===== config.mk =====
export PLATFORM = asap7
export DESIGN_NAME = reduction_result_packer
export DESIGN_NICKNAME = d
export VERILOG_FILES = /design/src/rtl/reduction_pkg.sv /design/src/rtl/reduction_pack_oreg.sv /design/src/rtl/reduction_result_packer.sv
export SDC_FILE = /design/constraint.sdc
export NUM_CORES = 2
export LEC_CHECK = 0
export ABC_AREA = 1
export ABC_CLOCK_PERIOD_IN_PS = 640
export BUFFER_PORTS_ARGS = -buffer_cell BUFx2_ASAP7_75t_R
export CAP_MARGIN = 15
export CORE_MARGIN = 1
export CORE_UTILIZATION = 45
export CORNER = TC
export CTS_CLUSTER_SIZE = 30
export DETAILED_ROUTE_END_ITERATION = 10
export GPL_ROUTABILITY_DRIVEN = 1
export PLACE_DENSITY = 0.66
export SLEW_MARGIN = 0
export SYNTH_ARGS = -nofsm -noshare
export SYNTH_HDL_FRONTEND = slang
export SYNTH_SLANG_ARGS = --single-unit
export TNS_END_PERCENT = 5

===== constraint.sdc =====
# times in ps, capacitances in fF
create_clock -name clock -period 640 [get_ports clock]
set_input_delay 32 -clock clock [delete_from_list [all_inputs] [get_ports clock]]
set_output_delay 32 -clock clock [all_outputs]
set_load 3 [all_outputs]

===== src/rtl/reduction_pkg.sv =====
// Shared constants, lane types and byte-enable helper for the reduction result packer.
package reduction_pkg;

    localparam int ELEM_BITS = 64;
    localparam int BEAT_BITS = 512;
    localparam int N_ELEM    = BEAT_BITS / ELEM_BITS;
    localparam int KEEP_BITS = BEAT_BITS / 8;
    localparam int LANE_W    = $clog2(N_ELEM);
    localparam int CNT_W     = LANE_W + 1;

    typedef logic [LANE_W-1:0] lane_t;
    typedef logic [CNT_W-1:0]  cnt_t;

    // Byte enables for a beat whose low `count` lanes carry data.
    function automatic logic [KEEP_BITS-1:0] keep_mask(input cnt_t count);
        logic [KEEP_BITS-1:0] mask;
        mask = '0;
        for (int i = 0; i < KEEP_BITS; i++) begin
            if (i < int'(count) * (ELEM_BITS / 8)) begin
                mask[i] = 1'b1;
            end else begin
                mask[i] = 1'b0;
            end
        end
        return mask;
    endfunction

endpackage


===== src/rtl/reduction_pack_oreg.sv =====
// Single-entry AXI4-Stream output register: loads a closed beat, holds it until accepted downstream.
module reduction_pack_oreg #(
    parameter int DATA_BITS = 512
) (
    input  logic                   clock,
    input  logic                   reset,
    input  logic                   load,
    input  logic [DATA_BITS-1:0]   load_data,
    input  logic [DATA_BITS/8-1:0] load_keep,
    input  logic                   load_last,
    input  logic                   tready,
    output logic                   tvalid,
    output logic [DATA_BITS-1:0]   tdata,
    output logic [DATA_BITS/8-1:0] tkeep,
    output logic                   tlast,
    output logic                   free
);

    // The slot can take a new beat when empty or when its current beat leaves this cycle.
    assign free = ~tvalid | tready;

    // Beat storage; a load in the same cycle as a drain simply replaces the contents.
    always_ff @(posedge clock) begin
        if (reset) begin
            tvalid <= 1'b0;
            tdata  <= '0;
            tkeep  <= '0;
            tlast  <= 1'b0;
        end else if (load) begin
            tvalid <= 1'b1;
            tdata  <= load_data;
            tkeep  <= load_keep;
            tlast  <= load_last;
        end else if (tvalid & tready) begin
            tvalid <= 1'b0;
        end
    end

endmodule


===== src/rtl/reduction_result_packer.sv =====
// Packs 64-bit reduction results into 512-bit AXI4-Stream beats, closing on a full beat or last.
module reduction_result_packer #(
    parameter int DATA_BITS = 512,
    parameter int ELEM_BITS = 64
) (
    input  logic                   clock,
    input  logic                   reset,
    input  logic                   in_valid,
    output logic                   in_ready,
    input  logic [ELEM_BITS-1:0]   in_data,
    input  logic                   in_last,
    output logic                   out_tvalid,
    input  logic                   out_tready,
    output logic [DATA_BITS-1:0]   out_tdata,
    output logic [DATA_BITS/8-1:0] out_tkeep,
    output logic                   out_tlast,
    output logic [31:0]            stat_beats,
    output logic [31:0]            stat_elems
);
    import reduction_pkg::*;

    // The lane types and keep helper are sized from the package widths.
    if (DATA_BITS != BEAT_BITS || ELEM_BITS != reduction_pkg::ELEM_BITS) begin : g_param_check
        $error("reduction_result_packer widths must match reduction_pkg");
    end

    lane_t                   acc_cnt_r;
    logic [DATA_BITS-1:0]    acc_data_r;
    logic [31:0]             stat_beats_r;
    logic [31:0]             stat_elems_r;
    logic                    free_s;
    logic                    accept_s;
    logic                    close_s;
    logic                    drain_s;
    logic [DATA_BITS-1:0]    beat_data_s;
    logic [DATA_BITS/8-1:0]  beat_keep_s;

    assign in_ready   = ~reset & free_s;
    assign accept_s   = in_valid & in_ready;
    assign close_s    = accept_s & ((acc_cnt_r == lane_t'(N_ELEM - 1)) | in_last);
    assign drain_s    = out_tvalid & out_tready;
    assign stat_beats = stat_beats_r;
    assign stat_elems = stat_elems_r;

    // Accumulator contents with the incoming element dropped into lane acc_cnt.
    always_comb begin
        beat_data_s = acc_data_r;
        for (int k = 0; k < N_ELEM; k++) begin
            if (acc_cnt_r == lane_t'(k)) begin
                beat_data_s[k*ELEM_BITS +: ELEM_BITS] = in_data;
            end else begin
                beat_data_s[k*ELEM_BITS +: ELEM_BITS] = acc_data_r[k*ELEM_BITS +: ELEM_BITS];
            end
        end
        beat_keep_s = keep_mask(cnt_t'(acc_cnt_r) + cnt_t'(1));
    end

    // Lanes not yet written stay zero because the accumulator clears on every close.
    always_ff @(posedge clock) begin
        if (reset) begin
            acc_cnt_r  <= '0;
            acc_data_r <= '0;
        end else if (close_s) begin
            acc_cnt_r  <= '0;
            acc_data_r <= '0;
        end else if (accept_s) begin
            acc_cnt_r  <= acc_cnt_r + lane_t'(1);
            acc_data_r <= beat_data_s;
        end
    end

    // Handshake counters, wrapping at 2^32.
    always_ff @(posedge clock) begin
        if (reset) begin
            stat_beats_r <= 32'd0;
            stat_elems_r <= 32'd0;
        end else begin
            if (drain_s) begin
                stat_beats_r <= stat_beats_r + 32'd1;
            end
            if (accept_s) begin
                stat_elems_r <= stat_elems_r + 32'd1;
            end
        end
    end

    reduction_pack_oreg #(
        .DATA_BITS (DATA_BITS)
    ) u_oreg (
        .clock     (clock),
        .reset     (reset),
        .load      (close_s),
        .load_data (beat_data_s),
        .load_keep (beat_keep_s),
        .load_last (in_last),
        .tready    (out_tready),
        .tvalid    (out_tvalid),
        .tdata     (out_tdata),
        .tkeep     (out_tkeep),
        .tlast     (out_tlast),
        .free      (free_s)
    );

endmodule


# ---- Word level (Yosys, flattened, before mapping)
# Index checks and enable logic that the tools add are counted.
# Widths: inputs -> output; s select.
dict set report totals {
  out_inout_bits 643
  input_bits 69
  ff_bits 1157
  word_cells 168
}
dict set report classes {
  reduce_logical 3
  muxes 74
  eq_ne 7
  add_sub_neg 4
  n_bitwise 8
  magnitude_cmp 64
}
# op count
set ops {}
lappend ops {{$mux 64} 8}
lappend ops {{$lt 6x7->1 const A} 32}
lappend ops {{$lt 5x7->1 const A} 16}
lappend ops {{$mux 1} 66}
lappend ops {{$add 32x1->32 const B} 2}
lappend ops {{$lt 4x7->1 const A} 8}
lappend ops {{$lt 3x7->1 const A} 4}
lappend ops {{$lt 1x7->1 const A} 2}
lappend ops {{$lt 2x7->1 const A} 2}
lappend ops {{$eq 3x3->1 const B} 4}
lappend ops {{$eq 3x2->1 const B} 2}
lappend ops {{$add 3x1->4 const B} 1}
lappend ops {{$and 1x1->1} 4}
lappend ops {{$add 3x1->3 const B} 1}
lappend ops {{$eq 3x1->1 const B} 1}
lappend ops {{$logic_not 3->1} 1}
lappend ops {{$not 1->1} 2}
lappend ops {{$or 1x1->1} 2}
lappend ops {{$reduce_bool 2->1} 1}
lappend ops {{$reduce_or 2->1} 1}

# ---- Longest topological paths before layout
dict set report depth {
  depth_word 6
  mapped_depth 11
  mapped_depth_nobuf 8
}

# ---- Cells and area by module
# From an unflattened synthesis, not the netlist that was laid out.
dict set report hier_totals {
  cells_unflattened 6572
  hier_area_um2 916.615
}
# mod area_per_inst_um2 instances seq_area_each_um2 cells_per_inst
set by_module_without_submodules {}
lappend by_module_without_submodules {reduction_result_packer 473.792 1 168.836 3489}
lappend by_module_without_submodules {reduction_pack_oreg 442.824 1 168.545 3083}

# ---- Worst setup path after synthesis
# No wires, ideal clock.
dict set report synth_path {
  path_kind {flip-flop to flip-flop}
  start {reg acc_cnt_r[1]}
  end {reg u_oreg.tkeep[47]}
  required_ps 618.8
  t_arrival_ps 291.1
  setup_slack_ps 327.7
  path_stages_with_launch 11
  n_path_buf 3
  setup_ps 21.2
  synth_period_minus_slack_ps 312.3
  path_cell_list {DFFHQNx1 NOR2x1 NAND2x2 INVx1 OAI21x1 AND2x4 INVx2 BUFx6f BUFx4f BUFx4f OAI21x1}
}
dict set report synth_between {
  elab_chain_cells 3
  word_cells_on_any_way 6
  cone_classes {add/sub (1); order compare (1); eq/ne (1); mux (1); bitwise (2)}
}
# item line
set synth_rtl {}
lappend synth_rtl {{from (decl)} reduction_result_packer.sv:27} ;# lane_t acc_cnt_r;
lappend synth_rtl {{from (signal assigned)} reduction_result_packer.sv:67} ;# acc_cnt_r <= acc_cnt_r + lane_t'(1);
lappend synth_rtl {{$add 3x1->4 / $eq 3x3->1 (equally long branches)} {reduction_result_packer.sv:55, reduction_result_packer.sv:40}}
lappend synth_rtl {{$lt 6x7->1 / $or 1x1->1 (equally long branches)} {reduction_pkg.sv:19, reduction_result_packer.sv:40}}
lappend synth_rtl {{$mux 1 / $and 1x1->1 (equally long branches)} {reduction_pkg.sv:19, reduction_result_packer.sv:40}}
lappend synth_rtl {{to (signal assigned)} reduction_pack_oreg.sv:32} ;# tkeep <= load_keep;
lappend synth_rtl {{to (decl)} reduction_pack_oreg.sv:14} ;# output logic [DATA_BITS/8-1:0] tkeep,
# Several ways; a longest one is shown, not always the timed one.
# A chain may end at the register's enable or synchronous reset.

# ---- Worst setup path in the final report
dict set report layout_path {
  start {reg acc_cnt_r[1]}
  end {reg acc_data_r[88]}
}
dict set report layout_between {
  elab_chain_cells 4
  word_cells_on_any_way 6
  cone_classes {eq/ne (2); mux (1); bitwise (2); reduce/logical (1)}
}
# item line
set layout_rtl {}
lappend layout_rtl {{$eq 3x3->1} reduction_result_packer.sv:40} ;# assign close_s = accept_s & ((acc_cnt_r == lane_t'(N_ELEM - 1)) | in_last);
lappend layout_rtl {{$or 1x1->1} reduction_result_packer.sv:40}
lappend layout_rtl {{$and 1x1->1} reduction_result_packer.sv:40}
lappend layout_rtl {{$reduce_or 2->1 (no line)} -}
lappend layout_rtl {{to (signal assigned)} reduction_result_packer.sv:68} ;# acc_data_r <= beat_data_s;
lappend layout_rtl {{to (decl)} reduction_result_packer.sv:28} ;# logic [DATA_BITS-1:0] acc_data_r;
# Several ways; a longest one is shown, not always the timed one.

==> impl_results.md <==
- Count leader, synth: DFFHQNx1
- Largest fanout on the critical path: 80
- Overall die width: 42.7 microns
- Placed instance area: 778 sq um
- Residual DRC: 0
- Pins over their slew limit: 0
- Routed Wire Length: approximately 18 mm
- XOR/XNOR Fraction of Synth Area: 0.000215
- Quantity of I/O buffers inserted on ports: slightly above 700
- Final setup margin: between 100 and 150 ps
- Number of design-rule violations left by the first detailed-router iteration: between 900 and 1000
- First drt pass iteration count: 4
- Signal arrival time at the worst endpoint: ~600 ps
- Fraction of the mapped netlist area in compound gates: 0.313
- Synthesized area per cell: 0.139 sq um
- Sequential cell area: between 300 and 400 sq um
- Setup CP Type: register to register
- TritonCTS clock tree: done
- Number of filler cells placed in the layout: around 8000
- Number of setup buffers added after CTS: 0
- Part of the Yosys area used for sequential elements: 0.431
- Syn nets: between 5000 and 6000
- Syn. warnings: 1
- Summed negative setup slack over all endpoints: 0 ps
- Core region area: 1640 sq um
- Worst Hold Slack: about 11 ps
- Ys flop type: DFFHQNx1
- Final cell count without fillers: between 6000 and 7000
- Highest cell delay on the worst timing path: ~75 ps
- Max_slew headroom: 0.0512
- Cell area after synthesis: roughly 740 sq um
- Root buffer selected by CTS: BUFx8
- Total track usage: 0.115
- Total power density per cell area: around 5500 nW/um^2
- Fin crit share: 0.818
- Growth of design area from synthesis to finish: 10.2%
- Largest delay contributor family on the critical path: buffers and inverters
- Clk pin slew, worst setup/hold paths: 19 ps
- Cells along the critical path: NOR2x1 -> NAND2x2 -> INVx1 -> OAI21x1 -> AND2x4 -> INVx8 -> BUFx10 -> AOI211x1
- Max Clock Freq: between 1500 and 2000 MHz
- Power consumption: about 4.5 mW
- Area leader, netlist: DFFHQNx1
- Critical path required time: around 730 ps
- Vias in the first global route: 44500
- Number of instances in the synthesized netlist: roughly 5400
- First-pass GRT wire length: 26.5 mm
- Combinational family with the most area after synthesis: compound AO/OA/AOI/OAI gates
- Placed wire-length estimate: between 10 and 15 mm
- Area enclosed by the die boundary: 1820 sq um
- Share of power burned in registers: 0.493
- Final number of setup-violating endpoints: 0
- Number of levels in the clock H-tree: 2
- Arithmetic-cell share of the synthesized area counting full adders, half adders and majority gates: 0
- NetSw: between 1 and 1.5 mW
- CP startpoint kind: register
- Run status: finished, final reports clean
- Post-synthesis simple-gate area fraction: 0.164
- Reg-to-Reg Start: acc_cnt_r[1]
- Worst VDD drop: 3.77 mV
- Number of maximum-capacitance violations: 0
- Synth unique cells: 32
- HP Class: input port to register
- Minimum setup slack after placement: 153 ps
- Slowest CP cell: DFFHQNx1
- Fraction of power consumed by combinational cells: 0.139
- Dpl cells: ~6000
- Largest net degree at the start of global routing: around 110
- Shortest clock period the worst path allows after layout: 524 ps
- Depth of the critical timing path with buffers and inverters included: 8
- Reg2reg path depth: 8
- DR vias: approximately 50000
- Global-route congestion overflow total: 0
- Final nets: 5941
- Number of buffers on the longest clock path: 3
- Worst Setup End Kind: register
- Number of core rows: 150
- Most area-consuming cells after synthesis: DFFHQNx1 (43%), AOI211x1 (12%), NOR2x1 (8.3%), BUFx2 (4.9%), NAND2x1 (4.0%)
- Worst setup slack for register-to-register paths: 116 ps
- Largest clock skew in the final design: about 14 ps
- Die height: roughly 43 microns
- Clock network latency to the later pin of the worst-skew pair: between 100 and 150 ps
- Ratio of cells with drive above 1 in the final layout: 0.259
- Leakage power: 696 nW
- Routed via count divided by cell count: a little under 8
- Count of antenna-violating nets left after detailed routing: 0
- Starting utilization of the core area: 0.453
- Number of storage elements in the synthesis netlist: around 1100
- Measured slew at the worst slew-check pin: ~300 ps
- Routability Congestion: approximately 0.57
- Diode insertion count for antenna repair: 0
- Internal power: between 3 and 4 mW
- Final hold violations: 0
- Capturing point of the worst reg2reg path: acc_data_r[88]
- Post-CTS sizing: 0
- Proportion of register bits with asynchronous set or reset after synthesis: 0
- Clock group share of total power: 0.367
- Start point of the critical path: acc_cnt_r[1]
- RSZ-0062 raised after global routing: false
- Combined buffer and inverter count along the critical path: 3
- Clock buffers created by TritonCTS: between 50 and 60
- Portion of synthesized cell area occupied by the leading cell type: 0.431
- DR WL/cell: roughly 2.9 microns
- Final core utilization: 0.499
- Area taken by multi-input logic gates: ~360 sq um
- Clock Sink Count: about 1100
- Most frequent cells after synthesis: DFFHQNx1 (1101), NOR2x1 (708), INVx1 (606)
- Top-level port count: around 710
- Final cell area excluding filler cells: between 800 and 900 sq um
- Sw frac: 0.266
- Worst setup path endpoint: acc_data_r[88]
[worst min-delay path by stage]
| stage | endpoint | start | cells after the start | slack (ps) |
|---|---|---|---|---|
| global placement | u_oreg.tdata[183] | u_oreg.tdata[183] | 1 | 51 |
| floorplan | u_oreg.tlast | in_last | 2 | 44 |
| CTS | u_oreg.tdata[66] | in_data[2] | 6 | 0.4 |
| finish | acc_data_r[337] | in_data[17] | 7 | 11 |
| detailed placement | u_oreg.tdata[135] | u_oreg.tdata[135] | 1 | 51 |
| global route | u_oreg.tdata[93] | in_data[29] | 6 | 3 |
[power by group through the flow]
stage	registers [mW]	logic (mW)	clock network [mW]
global route	2.24	0.666	1.74
finish	2.24	0.633	1.67
floorplan	2.31	0.513	0
global placement	2.32	0.609	0
CTS	2.25	0.634	1.69
detailed placement	2.32	0.613	0
[state kept, by name, summed over array words and instances (netlist names)]
register       cells
acc_data_r       512
u_oreg.tdata     512
stat_beats        32
stat_elems        32
u_oreg.tkeep       8
acc_cnt_r          3
u_oreg.tlast       1
u_oreg.tvalid      1
[placed cells by master (no fill, tap or decap), types with 17 or more instances in the layout]
master,n
AOI211x1,514
OA21x2,207
NOR2x1,708
OAI22x1,194
NOR3x1,17
OAI21x1,234
INVx1,604
BUFx2,896
BUFx10,27
AO22x1,185
AO21x1,271
NAND2x1,344
AOI21x1,158
DFFHQNx1,1101
AND2x2,223
BUFx16f,55
BUFx3,41
BUFx6f,27
NAND3x1,27
AND3x1,23
[timing repair]
item / 4_1_cts / 5_1_grt
hold endpoints to repair: 1056 / 0
hold buffers: 180 / 0
setup endpoints to repair: 0 / 0
[worst register-to-register path: cells and delay by family (launching register included)]
kind	cells	stage delay [ps]
DFF	1	75
AOI/OAI and AO/OA	2	106
and+or+nand+nor	3	126
buffers and inverters	3	192
[kinds of logic (layout without fill, tap and decap cells)]
family / count (synthesis) / in the layout
flops: 1101 / 1101
buf+inv: 1154 / 1697
xor+xnor: 1 / 1
simple gates: 1356 / 1356
compound gates: 1765 / 1765
[per-layer routing]
layer,vias to the layer above,GRT usage,routed length (microns),part of all wire
M7,-,0,0,0
M5,0,0.0179,488,0.027
M1,18800,-,-,-
M3,2290,0.235,8720,0.48
M2,27400,0.277,7250,0.40
M4,491,0.0296,1570,0.087
M6,0,0,0,0
[cell type report]
| cell class | instances | area share |
|---|---|---|
| clock buffers | 96 | 0.0335 |
| repair buffers | 979 | 0.0939 |
| well taps | 376 | 0.0134 |
| flip-flops and latches | 1101 | 0.391 |
| inverters | 609 | 0.0327 |
| clock inverters | 13 | 0.00183 |
| multi-input cells | 3122 | 0.434 |
(Power assumes the default switching activity.)
